The PDK used here is ASAP7 with modified .lib files: the timing, capacitance and power values were changed, while the .lef, .gds and wire RC files are unchanged. All results below are for the modified .lib, and differ from what the original PDK gives.

`config.mk`:
```
export PLATFORM = asap7
export DESIGN_NAME = fp8_tile_stager
export DESIGN_NICKNAME = d
export VERILOG_FILES = /design/src/rtl/fp8_tile_stager.sv
export SDC_FILE = /design/constraint.sdc
export NUM_CORES = 1
export LEC_CHECK = 0
export BC_NLDM_LIB_FILES = /design/modified/asap7sc7p5t_AO_RVT_FF_nldm_211120.lib /design/modified/asap7sc7p5t_INVBUF_RVT_FF_nldm_220122.lib /design/modified/asap7sc7p5t_OA_RVT_FF_nldm_211120.lib /design/modified/asap7sc7p5t_SIMPLE_RVT_FF_nldm_211120.lib /design/modified/asap7sc7p5t_SEQ_RVT_FF_nldm_220123.lib
export BUFFER_PORTS_ARGS = -buffer_cell BUFx4_ASAP7_75t_R
export CELL_PAD_IN_SITES_DETAIL_PLACEMENT = 1
export CELL_PAD_IN_SITES_GLOBAL_PLACEMENT = 1
export CORE_UTILIZATION = 45
export CORNER = BC
export CTS_BUF_LIST = BUFx4_ASAP7_75t_R BUFx8_ASAP7_75t_R
export DETAILED_ROUTE_END_ITERATION = 8
export PLACE_DENSITY_LB_ADDON = 0.1
export SLEW_MARGIN = 20
export SYNTH_ARGS = -nofsm -noshare
export SYNTH_HDL_FRONTEND = slang
export SYNTH_SLANG_ARGS = --single-unit
```
`constraint.sdc`:
```
# times in ps, capacitances in fF
create_clock -name clk -period 280 [get_ports clk]
set_clock_uncertainty 20 [all_clocks]
set_input_delay 56 -clock clk [delete_from_list [all_inputs] [get_ports clk]]
set_output_delay 56 -clock clk [all_outputs]
set_load 10 [all_outputs]
```
`src/rtl/fp8_tile_stager.sv`:
```
// Operand staging and result drain around the combinational FP8 4x4 tensor core.
// A/B/C rows are loaded into holding registers, held stable while the core settles, then D is captured and streamed out row by row.
module fp8_tile_stager #(
    parameter int SETTLE_CYCLES = 1
) (
    input  logic         clk,
    input  logic         rst_n,
    input  logic         in_valid,
    output logic         in_ready,
    input  logic [1:0]   in_sel,
    input  logic [1:0]   in_row,
    input  logic [63:0]  in_data,
    input  logic         start,
    output logic [127:0] a_flat,
    output logic [127:0] b_flat,
    output logic [255:0] c_flat,
    input  logic [255:0] d_flat,
    output logic         out_valid,
    input  logic         out_ready,
    output logic [1:0]   out_row,
    output logic [63:0]  out_data,
    output logic         busy,
    output logic         done,
    output logic         err
);
    localparam logic [1:0] ST_LOAD   = 2'd0;
    localparam logic [1:0] ST_SETTLE = 2'd1;
    localparam logic [1:0] ST_DRAIN  = 2'd2;
    localparam logic [3:0] SETTLE_LAST = 4'(SETTLE_CYCLES - 1);

    logic [1:0]   state_reg;
    logic [11:0]  mask_reg;
    logic [3:0]   settle_cnt_reg;
    logic [1:0]   out_row_reg;
    logic [255:0] d_reg;
    logic         done_reg;
    logic         err_reg;

    logic         beat_fire;
    logic [11:0]  beat_bit;
    logic [11:0]  mask_next;
    logic         start_accept;
    logic         start_reject;

    assign in_ready  = (state_reg == ST_LOAD);
    assign beat_fire = in_valid && in_ready;

    // Mask bit index is {sel,row}: A rows 0..3, B rows 4..7, C rows 8..11.
    always_comb begin
        beat_bit = '0;
        if (beat_fire && in_sel != 2'd3)
            beat_bit[{in_sel, in_row}] = 1'b1;
    end

    assign mask_next    = mask_reg | beat_bit;
    assign start_accept = (state_reg == ST_LOAD) && start && (&mask_next);
    assign start_reject = (state_reg == ST_LOAD) && start && !(&mask_next);

    genvar gi;
    generate
        for (gi = 0; gi < 4; gi++) begin : g_rows
            logic [31:0] a_row_reg;
            logic [31:0] b_row_reg;
            logic [63:0] c_row_reg;

            always_ff @(posedge clk or negedge rst_n) begin
                if (!rst_n) begin
                    a_row_reg <= '0;
                    b_row_reg <= '0;
                    c_row_reg <= '0;
                end else if (beat_fire && in_row == 2'(gi)) begin
                    if (in_sel == 2'd0) a_row_reg <= in_data[31:0];
                    if (in_sel == 2'd1) b_row_reg <= in_data[31:0];
                    if (in_sel == 2'd2) c_row_reg <= in_data;
                end
            end

            assign a_flat[32*gi +: 32] = a_row_reg;
            assign b_flat[32*gi +: 32] = b_row_reg;
            assign c_flat[64*gi +: 64] = c_row_reg;
        end
    endgenerate

    always_ff @(posedge clk or negedge rst_n) begin
        if (!rst_n) begin
            state_reg      <= ST_LOAD;
            mask_reg       <= '0;
            settle_cnt_reg <= '0;
            out_row_reg    <= '0;
            d_reg          <= '0;
            done_reg       <= 1'b0;
            err_reg        <= 1'b0;
        end else begin
            done_reg <= 1'b0;
            err_reg  <= (beat_fire && in_sel == 2'd3) || start_reject;
            case (state_reg)
                ST_LOAD: begin
                    mask_reg <= mask_next;
                    if (start_accept) begin
                        state_reg      <= ST_SETTLE;
                        settle_cnt_reg <= '0;
                    end
                end
                ST_SETTLE: begin
                    settle_cnt_reg <= settle_cnt_reg + 4'd1;
                    if (settle_cnt_reg == SETTLE_LAST) begin
                        d_reg       <= d_flat;
                        state_reg   <= ST_DRAIN;
                        out_row_reg <= '0;
                    end
                end
                ST_DRAIN: begin
                    // Row counter wraps to 0 on the last handshake, ready for the next tile.
                    if (out_ready) begin
                        out_row_reg <= out_row_reg + 2'd1;
                        if (out_row_reg == 2'd3) begin
                            state_reg <= ST_LOAD;
                            mask_reg  <= '0;
                            done_reg  <= 1'b1;
                        end
                    end
                end
                default: state_reg <= ST_LOAD;
            endcase
        end
    end

    assign out_valid = (state_reg == ST_DRAIN);
    assign busy      = (state_reg == ST_SETTLE) || (state_reg == ST_DRAIN);
    assign out_row   = out_row_reg;
    assign out_data  = d_reg[64*out_row_reg +: 64];
    assign done      = done_reg;
    assign err       = err_reg;

endmodule

```
`asap7_excerpts/config.mk`:
```
# Some lines of asap7/config.mk
# A value set with ?= is a default, which the design's own settings replace.
export DONT_USE_CELLS          = *x1p*_ASAP7* *xp*_ASAP7*
export DONT_USE_CELLS          += SDF* ICG*
export MIN_ROUTING_LAYER       ?= M2
export MIN_CLK_ROUTING_LAYER   ?= M4
export MAX_ROUTING_LAYER       ?= M7
```
`asap7_excerpts/tech.lef`:
```
# Some lines of asap7/lef/asap7_tech_1x_201209.lef
LAYER M2
  TYPE ROUTING ;
  DIRECTION HORIZONTAL ;
  WIDTH 0.018 ;
  PITCH 0.045 0.036 ;
END M2
LAYER M3
  TYPE ROUTING ;
  DIRECTION VERTICAL ;
  PITCH 0.036 ;
  WIDTH 0.018 ;
END M3
LAYER M4
  TYPE ROUTING ;
  DIRECTION HORIZONTAL ;
  PITCH 0.048 ;
  WIDTH 0.024 ;
END M4
LAYER M5
  TYPE ROUTING ;
  DIRECTION VERTICAL ;
  PITCH 0.048 ;
  WIDTH 0.024 ;
END M5
LAYER M6
  TYPE ROUTING ;
  DIRECTION HORIZONTAL ;
  PITCH 0.064 ;
  WIDTH 0.032 ;
END M6
LAYER M7
  TYPE ROUTING ;
  DIRECTION VERTICAL ;
  PITCH 0.064 ;
  WIDTH 0.032 ;
  TYPE ROUTING ;
  DIRECTION VERTICAL ;
END M7
# Some lines of asap7/lef/asap7sc7p5t_28_R_1x_220121a.lef
SITE asap7sc7p5t
  CLASS CORE ;
  SIZE 0.054 BY 0.270 ;
END asap7sc7p5t
```
`asap7_excerpts/setRC.tcl`:
```
# Some lines of asap7/setRC.tcl
# Resistance in kohm and capacitance in fF, per um of wire. Final timing uses extracted values instead.
set_layer_rc -layer M2 -resistance 4.62311E-02 -capacitance 1.84542E-01
set_layer_rc -layer M3 -resistance 3.63251E-02 -capacitance 1.53955E-01
set_layer_rc -layer M4 -resistance 2.03083E-02 -capacitance 1.89434E-01
set_layer_rc -layer M5 -resistance 1.93005E-02 -capacitance 1.71593E-01
set_layer_rc -layer M6 -resistance 1.18619E-02 -capacitance 1.76146E-01
set_layer_rc -layer M7 -resistance 1.25311E-02 -capacitance 1.47030E-01
set_wire_rc -signal -resistance 3.23151E-02 -capacitance 1.73323E-01
set_wire_rc -clock -resistance 5.13971E-02 -capacitance 1.44549E-01
```
`asap7_excerpts/modified/cells.lib`:
```
/* Modified .lib (not the original ASAP7 values) */
/* An excerpt, not the whole library; the values are the modified ones that the flow read. Cells:
   for some kinds of gate, the type with the most instances after synthesis of the first run. It
   also covers part of the worst setup path after synthesis of the first run. Some of that path's
   arcs have their delay table, with only the index points near the path's slews and loads. Where
   several tables fit an arc's edges, the slowest sets its delay; tables that set no delay on this
   path are left out. Further tables are examples, with their first few index points only. Units and
   nominal conditions, the same in each file, are given once. Other cells, attributes and tables are
   omitted. */
/* /design/modified/asap7sc7p5t_AO_RVT_FF_nldm_211120.lib (modified) */
library (asap7sc7p5t_AO_RVT_FF_nldm_211120) {
  delay_model : table_lookup;
  capacitive_load_unit (1,ff);
  leakage_power_unit : "1pW";
  time_unit : "1ps";
  voltage_unit : "1V";
  nom_voltage : 0.77;
  lu_table_template (delay_template_7x7_x1) {
    variable_1 : input_net_transition;
    variable_2 : total_output_net_capacitance;
  }
  power_lut_template (power_template_7x7_x1) {
    variable_1 : input_transition_time;
    variable_2 : total_output_net_capacitance;
  }
  cell (AO21x1_ASAP7_75t_R) {
    area : 0.08748;
    leakage_power () {
      value : 48.3889;
    }
    pin (Y) {
      direction : output;
      function : "(A1 * A2) + (B)";
      timing () {
        related_pin : "B";
        timing_sense : positive_unate;
        timing_type : combinational;
        when : "(!A1 * A2)";
        cell_fall (delay_template_7x7_x1) {
          index_1 ("5, 10");
          index_2 ("5.76, 11.52, 23.04");
          values ( \
            "34.5705, 51.1855, 84.1977", \
            "35.9542, 52.5777, 85.5924" \
          );
        }
      }
      internal_power () {
        related_pin : "B";
        when : "(!A1 * !A2)";
        rise_power (power_template_7x7_x1) {
          index_1 ("5, 10, 20");
          index_2 ("0.72, 1.44, 2.88");
          values ( \
            "0.107124, 0.112164, 0.116534", \
            "0.101981, 0.106127, 0.110651", \
            "0.0989688, 0.102728, 0.107505" \
          );
        }
      }
    }
    pin (A1) {
      direction : input;
      capacitance : 0.601408;
      rise_capacitance : 0.601408;
      fall_capacitance : 0.593249;
    }
    pin (A2) {
      direction : input;
      capacitance : 0.615148;
      rise_capacitance : 0.615148;
      fall_capacitance : 0.614981;
    }
    pin (B) {
      direction : input;
      capacitance : 0.615429;
      rise_capacitance : 0.608013;
      fall_capacitance : 0.615429;
    }
  }
}
/* /design/modified/asap7sc7p5t_INVBUF_RVT_FF_nldm_220122.lib (modified) */
library (asap7sc7p5t_INVBUF_RVT_FF_nldm_211120) {
  lu_table_template (delay_template_7x7_x1) {
    variable_1 : input_net_transition;
    variable_2 : total_output_net_capacitance;
  }
  cell (BUFx2_ASAP7_75t_R) {
    area : 0.0729;
    leakage_power () {
      value : 35.6612;
    }
    pin (Y) {
      direction : output;
      function : "A";
      timing () {
        related_pin : "A";
        timing_sense : positive_unate;
        timing_type : combinational;
        cell_rise (delay_template_7x7_x1) {
          index_1 ("10, 20, 40, 80");
          index_2 ("2.88, 5.76, 11.52");
          values ( \
            "20.8524, 25.9819, 35.6801", \
            "24.2503, 29.3668, 39.0636", \
            "28.98, 34.1134, 43.9027", \
            "35.1269, 40.3803, 50.0971" \
          );
        }
      }
    }
    pin (A) {
      direction : input;
      capacitance : 0.577042;
      rise_capacitance : 0.577042;
      fall_capacitance : 0.576706;
    }
  }
  cell (INVx1_ASAP7_75t_R) {
    area : 0.04374;
    leakage_power () {
      value : 12.7203;
    }
    pin (Y) {
      direction : output;
      function : "!A";
      timing () {
        related_pin : "A";
        timing_sense : negative_unate;
        timing_type : combinational;
        cell_rise (delay_template_7x7_x1) {
          index_1 ("5, 10");
          index_2 ("0.72, 1.44, 2.88");
          values ( \
            "6.48656, 8.95298, 13.7826", \
            "8.33247, 11.0532, 15.8611" \
          );
        }
      }
    }
    pin (A) {
      direction : input;
      capacitance : 0.642693;
      rise_capacitance : 0.642657;
      fall_capacitance : 0.642693;
    }
  }
}
/* /design/modified/asap7sc7p5t_OA_RVT_FF_nldm_211120.lib (modified) */
library (asap7sc7p5t_OA_RVT_FF_nldm_211120) {
  lu_table_template (delay_template_7x7_x1) {
    variable_1 : input_net_transition;
    variable_2 : total_output_net_capacitance;
  }
  cell (OA211x2_ASAP7_75t_R) {
    area : 0.11664;
    pin (Y) {
      direction : output;
      function : "(A1 * B * C) + (A2 * B * C)";
      timing () {
        related_pin : "B";
        timing_sense : positive_unate;
        timing_type : combinational;
        when : "(A1 * A2 * C)";
        cell_fall (delay_template_7x7_x1) {
          index_1 ("10, 20");
          index_2 ("1.44, 2.88");
          values ( \
            "26.6114, 29.4295", \
            "29.6766, 32.4987" \
          );
        }
      }
    }
    pin (A1) {
      direction : input;
      capacitance : 0.524931;
      rise_capacitance : 0.52054;
      fall_capacitance : 0.524931;
    }
    pin (A2) {
      direction : input;
      capacitance : 0.553306;
      rise_capacitance : 0.552965;
      fall_capacitance : 0.553306;
    }
    pin (B) {
      direction : input;
      capacitance : 0.423906;
      rise_capacitance : 0.423906;
      fall_capacitance : 0.417382;
    }
    pin (C) {
      direction : input;
      capacitance : 0.433843;
      rise_capacitance : 0.433843;
      fall_capacitance : 0.425968;
    }
  }
  cell (OAI21x1_ASAP7_75t_R) {
    area : 0.11664;
    leakage_power () {
      value : 44.8716;
    }
    pin (Y) {
      direction : output;
      function : "(!A1 * !A2) + (!B)";
    }
    pin (A1) {
      direction : input;
      capacitance : 1.20203;
      rise_capacitance : 1.20203;
      fall_capacitance : 1.18817;
    }
    pin (A2) {
      direction : input;
      capacitance : 1.04655;
      rise_capacitance : 1.04528;
      fall_capacitance : 1.04655;
    }
    pin (B) {
      direction : input;
      capacitance : 1.33752;
      rise_capacitance : 1.33692;
      fall_capacitance : 1.33752;
    }
  }
}
/* /design/modified/asap7sc7p5t_SIMPLE_RVT_FF_nldm_211120.lib (modified) */
library (asap7sc7p5t_SIMPLE_RVT_FF_nldm_250407) {
  lu_table_template (delay_template_7x7) {
    variable_1 : input_net_transition;
    variable_2 : total_output_net_capacitance;
  }
  power_lut_template (power_template_7x7) {
    variable_1 : input_transition_time;
    variable_2 : total_output_net_capacitance;
  }
  cell (AND3x1_ASAP7_75t_R) {
    area : 0.08748;
    cell_leakage_power : 21.924;
    leakage_power () {
      value : 21.924;
    }
    pin (Y) {
      direction : output;
      function : "(A * B * C)";
      timing () {
        related_pin : "A";
        timing_sense : positive_unate;
        timing_type : combinational;
        cell_rise (delay_template_7x7) {
          index_1 ("5, 10");
          index_2 ("0.72, 1.44, 2.88");
          values ( \
            "13.1482, 15.2851, 18.934", \
            "14.1964, 16.3214, 19.9647" \
          );
        }
      }
    }
    pin (A) {
      direction : input;
      capacitance : 0.718654;
      rise_capacitance : 0.717664;
      fall_capacitance : 0.718654;
    }
    pin (B) {
      direction : input;
      capacitance : 0.673692;
      rise_capacitance : 0.673692;
      fall_capacitance : 0.661404;
    }
    pin (C) {
      direction : input;
      capacitance : 0.709959;
      rise_capacitance : 0.709959;
      fall_capacitance : 0.696826;
    }
  }
  cell (NAND2x1_ASAP7_75t_R) {
    area : 0.08748;
    cell_leakage_power : 26.2882;
    leakage_power () {
      value : 26.2882;
    }
    pin (Y) {
      direction : output;
      function : "(!A) + (!B)";
      timing () {
        related_pin : "B";
        timing_sense : negative_unate;
        timing_type : combinational;
        cell_fall (delay_template_7x7) {
          index_1 ("20, 40");
          index_2 ("0.72, 1.44");
          values ( \
            "8.58018, 11.3529", \
            "10.2758, 13.9968" \
          );
        }
      }
    }
    pin (A) {
      direction : input;
      capacitance : 0.906343;
      rise_capacitance : 0.906343;
      fall_capacitance : 0.87806;
    }
    pin (B) {
      direction : input;
      capacitance : 0.907662;
      rise_capacitance : 0.90631;
      fall_capacitance : 0.907662;
    }
  }
  cell (NOR2x1_ASAP7_75t_R) {
    area : 0.08748;
    cell_leakage_power : 19.7253;
    leakage_power () {
      value : 19.7253;
    }
    pin (Y) {
      direction : output;
      function : "(!A * !B)";
      timing () {
        related_pin : "A";
        timing_sense : negative_unate;
        timing_type : combinational;
        cell_rise (delay_template_7x7) {
          index_1 ("5, 10");
          index_2 ("0.72, 1.44");
          values ( \
            "9.19834, 11.7593", \
            "10.8506, 13.4933" \
          );
        }
      }
      internal_power () {
        related_pin : "B";
        rise_power (power_template_7x7) {
          index_1 ("5, 10, 20");
          index_2 ("0.72, 1.44, 2.88");
          values ( \
            "0.361322, 0.369672, 0.376388", \
            "0.352038, 0.358963, 0.368088", \
            "0.350397, 0.353911, 0.359731" \
          );
        }
      }
    }
    pin (A) {
      direction : input;
      capacitance : 1.15481;
      rise_capacitance : 1.11592;
      fall_capacitance : 1.15481;
    }
    pin (B) {
      direction : input;
      capacitance : 1.17044;
      rise_capacitance : 1.17044;
      fall_capacitance : 1.16836;
    }
  }
  cell (OR2x2_ASAP7_75t_R) {
    area : 0.08748;
    cell_leakage_power : 48.0596;
    leakage_power () {
      value : 48.0596;
    }
    pin (Y) {
      direction : output;
      function : "(A) + (B)";
      timing () {
        related_pin : "A";
        timing_sense : positive_unate;
        timing_type : combinational;
        cell_rise (delay_template_7x7) {
          index_1 ("5, 10");
          index_2 ("1.44, 2.88");
          values ( \
            "11.8555, 13.8104", \
            "13.1509, 15.1007" \
          );
        }
      }
    }
    pin (A) {
      direction : input;
      capacitance : 0.568378;
      rise_capacitance : 0.555896;
      fall_capacitance : 0.568378;
    }
    pin (B) {
      direction : input;
      capacitance : 0.566322;
      rise_capacitance : 0.566322;
      fall_capacitance : 0.565756;
    }
  }
  cell (TIEHIx1_ASAP7_75t_R) {
    area : 0.04374;
    cell_leakage_power : 0.345938;
    leakage_power () {
      value : 0.345938;
    }
    pin (H) {
      direction : output;
      function : "1";
    }
  }
  cell (XOR2x2_ASAP7_75t_R) {
    area : 0.16038;
    cell_leakage_power : 58.3564;
    leakage_power () {
      value : 58.3564;
    }
    pin (Y) {
      direction : output;
      function : "(A * !B) + (!A * B)";
      timing () {
        related_pin : "A";
        timing_sense : non_unate;
        timing_type : combinational;
        cell_rise (delay_template_7x7) {
          index_1 ("5, 10, 20");
          index_2 ("1.44, 2.88, 5.76");
          values ( \
            "30.0428, 33.4051, 39.1287", \
            "31.9511, 35.3188, 41.0413", \
            "35.27, 38.6405, 44.3666" \
          );
        }
      }
    }
    pin (A) {
      direction : input;
      capacitance : 1.00578;
      rise_capacitance : 0.927906;
      fall_capacitance : 1.00578;
    }
    pin (B) {
      direction : input;
      capacitance : 1.09256;
      rise_capacitance : 1.09256;
      fall_capacitance : 1.08595;
    }
  }
}
/* /design/modified/asap7sc7p5t_SEQ_RVT_FF_nldm_220123.lib (modified) */
library (asap7sc7p5t_SEQ_RVT_FF_nldm_220123) {
  lu_table_template (delay_template_7x7) {
    variable_1 : input_net_transition;
    variable_2 : total_output_net_capacitance;
  }
  power_lut_template (passive_power_template_7x1) {
    variable_1 : input_transition_time;
  }
  cell (DFFASRHQNx1_ASAP7_75t_R) {
    area : 0.37908;
    leakage_power () {
      value : 89.6154;
    }
    pin (QN) {
      direction : output;
      function : "IQN";
      timing () {
        related_pin : "CLK";
        timing_sense : non_unate;
        timing_type : rising_edge;
        cell_rise (delay_template_7x7) {
          index_1 ("5, 10, 20");
          index_2 ("0.72, 1.44");
          values ( \
            "41.7466, 45.7377", \
            "43.4587, 47.4611", \
            "46.5185, 50.5214" \
          );
        }
      }
    }
    pin (CLK) {
      direction : input;
      capacitance : 0.568562;
      rise_capacitance : 0.568562;
      fall_capacitance : 0.568343;
      internal_power () {
        when : "(!D * !RESETN * !SETN * !QN)";
        rise_power (passive_power_template_7x1) {
          index_1 ("5, 10, 20");
          values ( \
            "0.257565, 0.253838, 0.250228" \
          );
        }
      }
    }
    pin (D) {
      direction : input;
      capacitance : 0.704475;
      rise_capacitance : 0.704475;
      fall_capacitance : 0.701177;
    }
    pin (RESETN) {
      direction : input;
      capacitance : 0.907287;
      rise_capacitance : 0.907287;
      fall_capacitance : 0.904342;
    }
    pin (SETN) {
      direction : input;
      capacitance : 1.31584;
      rise_capacitance : 1.31318;
      fall_capacitance : 1.31584;
    }
    ff (IQN,IQNN) {
      clear : "!SETN";
      clocked_on : "CLK";
      next_state : "!D";
      preset : "!RESETN";
    }
  }
}
```
The following results are with the modified .lib, not the original.
======== Cells and area after synthesis of the first run, for the excerpt's cell types ========
cells by type
  cell              number  area of all instances (um2)
  AO21x1            840     73.483
  DFFASRHQNx1       790     299.473
  INVx1             602     26.331
  NOR2x1            328     28.693
  AND3x1            269     23.532
  BUFx2             218     15.892
  OAI21x1           74      8.631
  NAND2x1           71      6.211
  OA211x2           65      7.582
  OR2x2             64      5.599
  XOR2x2            1       0.160
  TIEHIx1           1       0.044
  other types (19)  297     27.075
  total             3620    522.708

======== Slew, load and delay along the worst setup path after synthesis of the first run ========
Ideal clock, no wire load.
launch
  kind .................................... reg2out
  clock arrival at the launching flip-flop .. 0.0 ps
arc by arc
  cell         pins       edges         input transition (ps)  fanout  output load (fF)  arc delay (ps)
  DFFASRHQNx1  CLK to QN  rise to rise  0.0                    1       0.58              39.2
  BUFx2        A to Y     rise to rise  14.1                   9       5.28              26.5
  BUFx2        A to Y     rise to rise  23.3                   10      5.77              30.2
  BUFx2        A to Y     rise to rise  25.3                   10      9.06              36.2
  NAND2x1      B to Y     rise to fall  37.4                   1       0.42              8.5
  OA211x2      B to Y     fall to fall  11.8                   1       0.62              25.6
  AO21x1       B to Y     fall to fall  9.0                    1       10.00             47.9
at the end point
  arrival time ............................ 214.1 ps
  data required time ...................... 204.0 ps
  slack ................................... -10.1 ps

The following results are with the modified .lib, not the original.
==> metrics.yaml, run 1 <==
outcome: "finished, violations left"
violations: "hold timing, setup timing"
clock-sinks: 790
ys_ff_latch: 790
die_area_um2: 1300
max-slew-margin-rel_pct: 41.7
fin_cells: 6798
crit_arrival_ps: 330
grt_pass1_wl_mm: 30.4
syn-mean-instance-area_um2: 0.144
crit_chain: "BUFx3, BUFx10, NAND2x1, OA211x2, AO21x2, BUFx6f"
die_h_um: 36.1
powerDensity_nw_per_um2: 25400
layout_setup_ws_ps: -126
num_vias: 52300
design.portCount: 912
fin_nets: 6751
grt_pass1_vias: 45100
initialDrtViolationCount: 1350
synth_area_leader_cell: "DFFASRHQNx1"
dr.pass1.iters: 4
maxCapViolCount: 0
cts_tree: "built"
htree_levels: 3
layout-drive-gt1-share_pct: 44.3
path_clk_slew_ps: 18
io_buffers: 911
core-area_um2: 1150
wl_m3_mm: 12.1
yosysWarnings: 1
start_util_pct: 45.5
final_common_cell: "BUFx2"
cts_max_path_buffers: 3
ys_types: 31
netlist_area_um2: 523
crit_type: "register to output port"
cp_num_buf_inv: 3
clockRootBuffer: "BUFx8"
crit_family: "buffers and inverters"
ant_nets: 0
nFillCells: 8952
pre_cts_ws_ps: -5.48
p_leak_nw: 195
min_period_ps: 406
hold_viol: 1
cts-buffers-inserted: 95
worst_slew_pin_slew_ps: 187
syn_to_final_growth_pct: 52.7
slowest_delay_ps: 55
hpwlAfterDp_mm: 12.4
hp-class: "input port to register"
grt_max_degree: 89
insertion_delay_ps: 95
drc: 0
antennaDiodeCount: 0
period_share_pct: 145
end_kind: "output port"
worstPathRequired_ps: 204
fmax_ghz: 2.46
whs_ps: -0.124
final_cell_mix: "BUFx2 (951), BUFx4 (792), DFFASRHQNx1 (790), TIEHIx1 (790), AO21x1 (781)"
numPlacedInstances: 5501
vdd_drop_max_v: 0.00831
synthCells: 3620
place.gp.congestion: 0.587
cp_max_fo: 43
drv_slew: 0
setup_viol: 546
rsz0062_at_grt: "yes"
track_usage_pct: 19.3
netlist.area_leader.share_pct: 57.3
dr_wl_m4_mm: 4.44
slowest_stage: "DFFASRHQNx1"
m2_length_mm: 6.73
routed_wl_mm: 24.8
start_kind: "register"
grt_overflow: 0
die_w_um: 36.1
via_per_inst: 7.69
rows: 125
seq_area_frac_synth_pct: 57.3
wl_per_cell_um: 3.65
synthTopCellsByArea: "DFFASRHQNx1 (57%), AO21x1 (14%), NOR2x1 (5.5%), INVx1 (5.0%), AND3x1 (4.5%)"
[power by group]
group          total, mW  leakage [nW]  switching, mW  internal, mW
combinational       12.0           145           7.65          4.32
clock               3.71          7.57           1.79          1.91
sequential          4.59          42.4          0.526          4.06
[per-stage QoR]
stage / hold slack [ps] / util (%) / power (mW) / area (um2) / setup TNS, ps
3_3_place_gp: 21.5 / 57.3 / 15.0 / 657 / -16.7
6_report: -0.124 / 69.5 / 20.3 / 798 / -11737
2_1_floorplan: 16.9 / - / 11.7 / 558 / 0
4_1_cts: 0.0259 / 66.4 / 19.5 / 763 / -7236
3_5_place_dp: 21.9 / 57.3 / 15.0 / 657 / -107
5_1_grt: -6.20 / 69.5 / 20.6 / 798 / -13310
[tightest hold or removal path, stage by stage]
cell and delay, ps:
BUFx2 14, BUFx4 23, BUFx2 18, AO21x1 20
[layout make-up]
cell class,count,area [um2],area share (%)
tap,313,9.13,1.14
timing repair inverter,1,0.190,0.0237
multi-input combinational,1953,183,23.0
timing repair buffer,2186,222,27.8
clock inverter,27,1.75,0.219
inverter,605,27.0,3.38
tie,790,34.6,4.33
clock buffer,133,20.6,2.58
sequential,790,299,37.5
[kinds of logic (layout without fill, tap and decap cells)]
group                  count (synthesis)  after routing  synth area share, %
other                                  1            790              0.00837
buffers and inverters                877           2952                 9.04
XOR/XNOR                               1              1               0.0307
AND/OR/NAND/NOR                      955            956                 16.1
flip-flops                           790            790                 57.3
AO/OA/AOI/OAI                        996            996                 17.5
[cells in the mapped netlist]
master       instances
AND2x2             204
AND3x1             269
AND4x1               5
AND5x1               1
AND5x2               1
AO21x1             840
AO21x2               4
AO22x1               2
AO32x1               2
AOI21x1              2
BUFx2              218
BUFx3               52
BUFx6f               2
DFFASRHQNx1        790
INVx1              602
INVx2                2
INVx3                1
NAND2x1             71
NAND2x2              2
NOR2x1             328
NOR2x2               1
OA211x2             65
OA21x2               6
OAI21x1             74
OAI22x1              1
OR2x2               64
OR3x1                3
OR4x1                1
OR5x1                5
TIEHIx1              1
XOR2x2               1
[layer usage]
| layer | track usage, % | share of wire, % |
|---|---|---|
| M7 | 0.0508 | 0.016 |
| M6 | 0.0806 | 0.069 |
| M5 | 6.50 | 6.1 |
| M4 | 9.23 | 18 |
| M3 | 40.0 | 49 |
| M2 | 39.1 | 27 |
[path summary, 6_finish.rpt]
kind | endpoint | cells after the start | startpoint | slack (ps)
max | out_data[39] | 6 | out_row[0] | -126
min | d_reg[247] | 4 | d_flat[247] | -0.1
max reg2reg | g_rows[2].c_row_reg[54] | 11 | state_reg[1] | -22
min reg2reg | mask_reg[5] | 1 | mask_reg[5] | 22
max in group asynchronous | g_rows[3].c_row_reg[16] | 5 | rst_n | 123
min in group asynchronous | g_rows[0].c_row_reg[49] | 4 | rst_n | 18
[what timing repair did]
item | in CTS | in global routing
setup buffers | 41 | 62
pin swaps | 11 | 99
endpoints found under the setup margin | 121 | 749
gates resized for setup | 277 | 442
gates cloned | 15 | 71
hold buffers | 953 | 4
endpoints found under the hold margin | 908 | 4
Note: power is estimated with default switching activity, not from simulation.
==> inputs of run 2 (changes only) <==
- BUFFER_PORTS_ARGS: -buffer_cell BUFx4_ASAP7_75t_R -> not set
- CORE_UTILIZATION: 45 -> 49
- DONT_BUFFER_PORTS: not set -> 1
- RECOVER_POWER: not set -> 100
The following results are with the modified .lib, not the original.
==> run 2 against run 1 <==
  * The run ends with slew limit, setup timing unresolved
  * Total power fell by 14%
  * Largest cell class unchanged
  * Worst hold slack improved by 4.6 ps
  * Die area fell by 7.7%
  * Utilization fell by 2.5 points
  * Worst setup slack improved by 13 ps
  * Highest routed layer unchanged
  * Wire length fell by 6.2%
  * First-iteration DRC count rose by 6.8%
  * Register-to-register slack improved by 4 ps
  * Global-route usage fell by 0.77 points
  * Sequential share of layout area rose by 4.8 points
==> metrics.yaml, run 2 (synthesized netlist as in run 1, its figures left out) <==
place.gp.congestion: 0.594  # +1.2%
clock-sinks: 790  # unchanged
p_leak_nw: 161  # -17%
vdd_drop_max_v: 0.0103  # +24%
setup_viol: 142  # -74%
path_clk_slew_ps: 16  # -2 ps
min_period_ps: 393  # -13.4 ps
cts_max_path_buffers: 3  # unchanged
grt_pass1_vias: 39500  # -12%
layout-drive-gt1-share_pct: 38.5  # -5.8 points
crit_type: "register to output port"
period_share_pct: 140  # -4.8 points
num_vias: 49200  # -5.8%
routed_wl_mm: 23.3  # -6.2%
track_usage_pct: 18.5  # -0.77 points
io_buffers: 0  # -100%
fin_nets: 6118  # -9.4%
core-area_um2: 1060  # -8.0%
nFillCells: 8177  # -8.7%
grt_overflow: 0  # unchanged
hold_viol: 0  # -1
hpwlAfterDp_mm: 11.6  # -6.6%
place_area_um2: 567  # -14%
antennaDiodeCount: 0  # unchanged
cts_tree: "built"
m2_length_mm: 6.07  # -9.9%
max-slew-margin-rel_pct: -19.0  # -61 points
grt_max_degree: 101  # +13%
start_util_pct: 49.5  # +3.9 points
stdcell_area_um2: 708  # -11%
power_mw: 17.4  # -14%
design.portCount: 912  # unchanged
setup_tns_ps: -6844  # +4893 ps
final_common_cell: "BUFx2"
layout_setup_ws_ps: -113  # +13.4 ps
dr_wl_m4_mm: 4.48  # +0.97%
numPlacedInstances: 4585  # -17%
wl_m3_mm: 11.3  # -6.9%
crit_arrival_ps: 317  # -13 ps
via_per_inst: 8.00  # +4.1%
syn_to_final_growth_pct: 35.5
final_cell_mix: "BUFx2 (1,354), DFFASRHQNx1 (790), TIEHIx1 (790), AO21x1 (781), INVx1 (514)"
die_w_um: 34.7  # -3.9%
dr.pass1.iters: 4  # unchanged
hp-class: "input port to register"
rsz0062_at_grt: "yes"
grt_pass1_wl_mm: 26.8  # -12%
drc: 0  # unchanged
maxCapViolCount: 0  # unchanged
final_util_pct: 67.0  # -2.5 points
wl_per_cell_um: 3.78  # +3.6%
pre_cts_ws_ps: 8.74  # +14.2 ps
ant_nets: 0  # unchanged
drv_slew: 75  # +75
htree_levels: 3  # unchanged
start_kind: "register"
end_kind: "output port"
initialDrtViolationCount: 1442  # +6.8%
rows: 120  # -4.0%
fin_cells: 6153  # -9.5%
cts-buffers-inserted: 96  # +1.1%
cp_max_fo: 67  # +56%
whs_ps: 4.49  # +4.62 ps
worstPathRequired_ps: 204  # about the same
die_area_um2: 1200  # -7.7%
powerDensity_nw_per_um2: 24600  # -3.0%
violations: "slew limit, setup timing"
clockRootBuffer: "BUFx8"
worst_slew_pin_slew_ps: 381  # +194 ps
insertion_delay_ps: 95  # about the same
outcome: "finished, violations left"
fmax_ghz: 2.55  # +3.4%
die_h_um: 34.7  # -3.9%
==> run 2: changes by cell type in the layout (fill, tap and decap cells not counted), moves of 5 or more <==
cell / before / now
BUFx2: 951 / 1354
BUFx4: 792 / 42
NOR2x1: 237 / 311
BUFx6f: 162 / 57
BUFx3: 102 / 43
BUFx4f: 99 / 20
INVx1: 593 / 514
INVx2: 23 / 105
BUFx16f: 11 / 16
NOR2x2: 92 / 18
BUFx12f: 95 / 43
==> run 2: layout make-up <==
type	instances	area, um2	area share [%]
Clock buffer	138	21.3	3.01
Clock inverter	23	1.40	0.198
Inverter	605	28.1	3.97
Multi-Input combinational cell	1954	180	25.4
Sequential cell	790	299	42.3
Tap cell	301	8.78	1.24
Tie cell	790	34.6	4.88
Timing Repair Buffer	1552	135	19.0
==> run 2: critical path, cell delays in order (launching register included) <==
cell and delay [ps]:
DFFASRHQNx1 54, BUFx3 23, BUFx8 40, AO21x1 43, BUFx6f 25
==> run 2: timing repair <==
item	CTS	global route
pin swaps	16	37
setup buffers	13	32
cloned	3	45
hold buffers	953	364
hold endpoints to repair	1107	257
endpoints found under the setup margin	136	784
==> run 2: routing by layer <==
| layer | track usage (%) | part of all wire [%] |
|---|---|---|
| M5 | 5.56 | 6.0 |
| M6 | 0.0103 | 0.052 |
| M7 | 0.134 | 0.11 |
| M2 | 37.6 | 26 |
| M4 | 9.70 | 19 |
| M3 | 38.4 | 48 |
==> run 2: power breakdown <==
group	total [mW]	switching (mW)	leakage (nW)	internal, mW
Combinational	9.04	7.05	111	1.99
Clock	3.75	1.78	7.71	1.97
Sequential	4.64	0.580	42.4	4.06
==> run 2: final timing paths <==
check	from	end	slack [ps]	cells past startpoint
worst min-delay path	d_flat[106]	d_reg[106]	4	5
min in group asynchronous	rst_n	g_rows[0].c_row_reg[48]	55	5
worst min register to register	mask_reg[9]	mask_reg[9]	22	1
max in group asynchronous	rst_n	g_rows[2].b_row_reg[13]	11	6
worst max register to register	state_reg[0]	settle_cnt_reg[0]	-18	10
worst max-delay path	out_row[1]	out_data[0]	-113	4
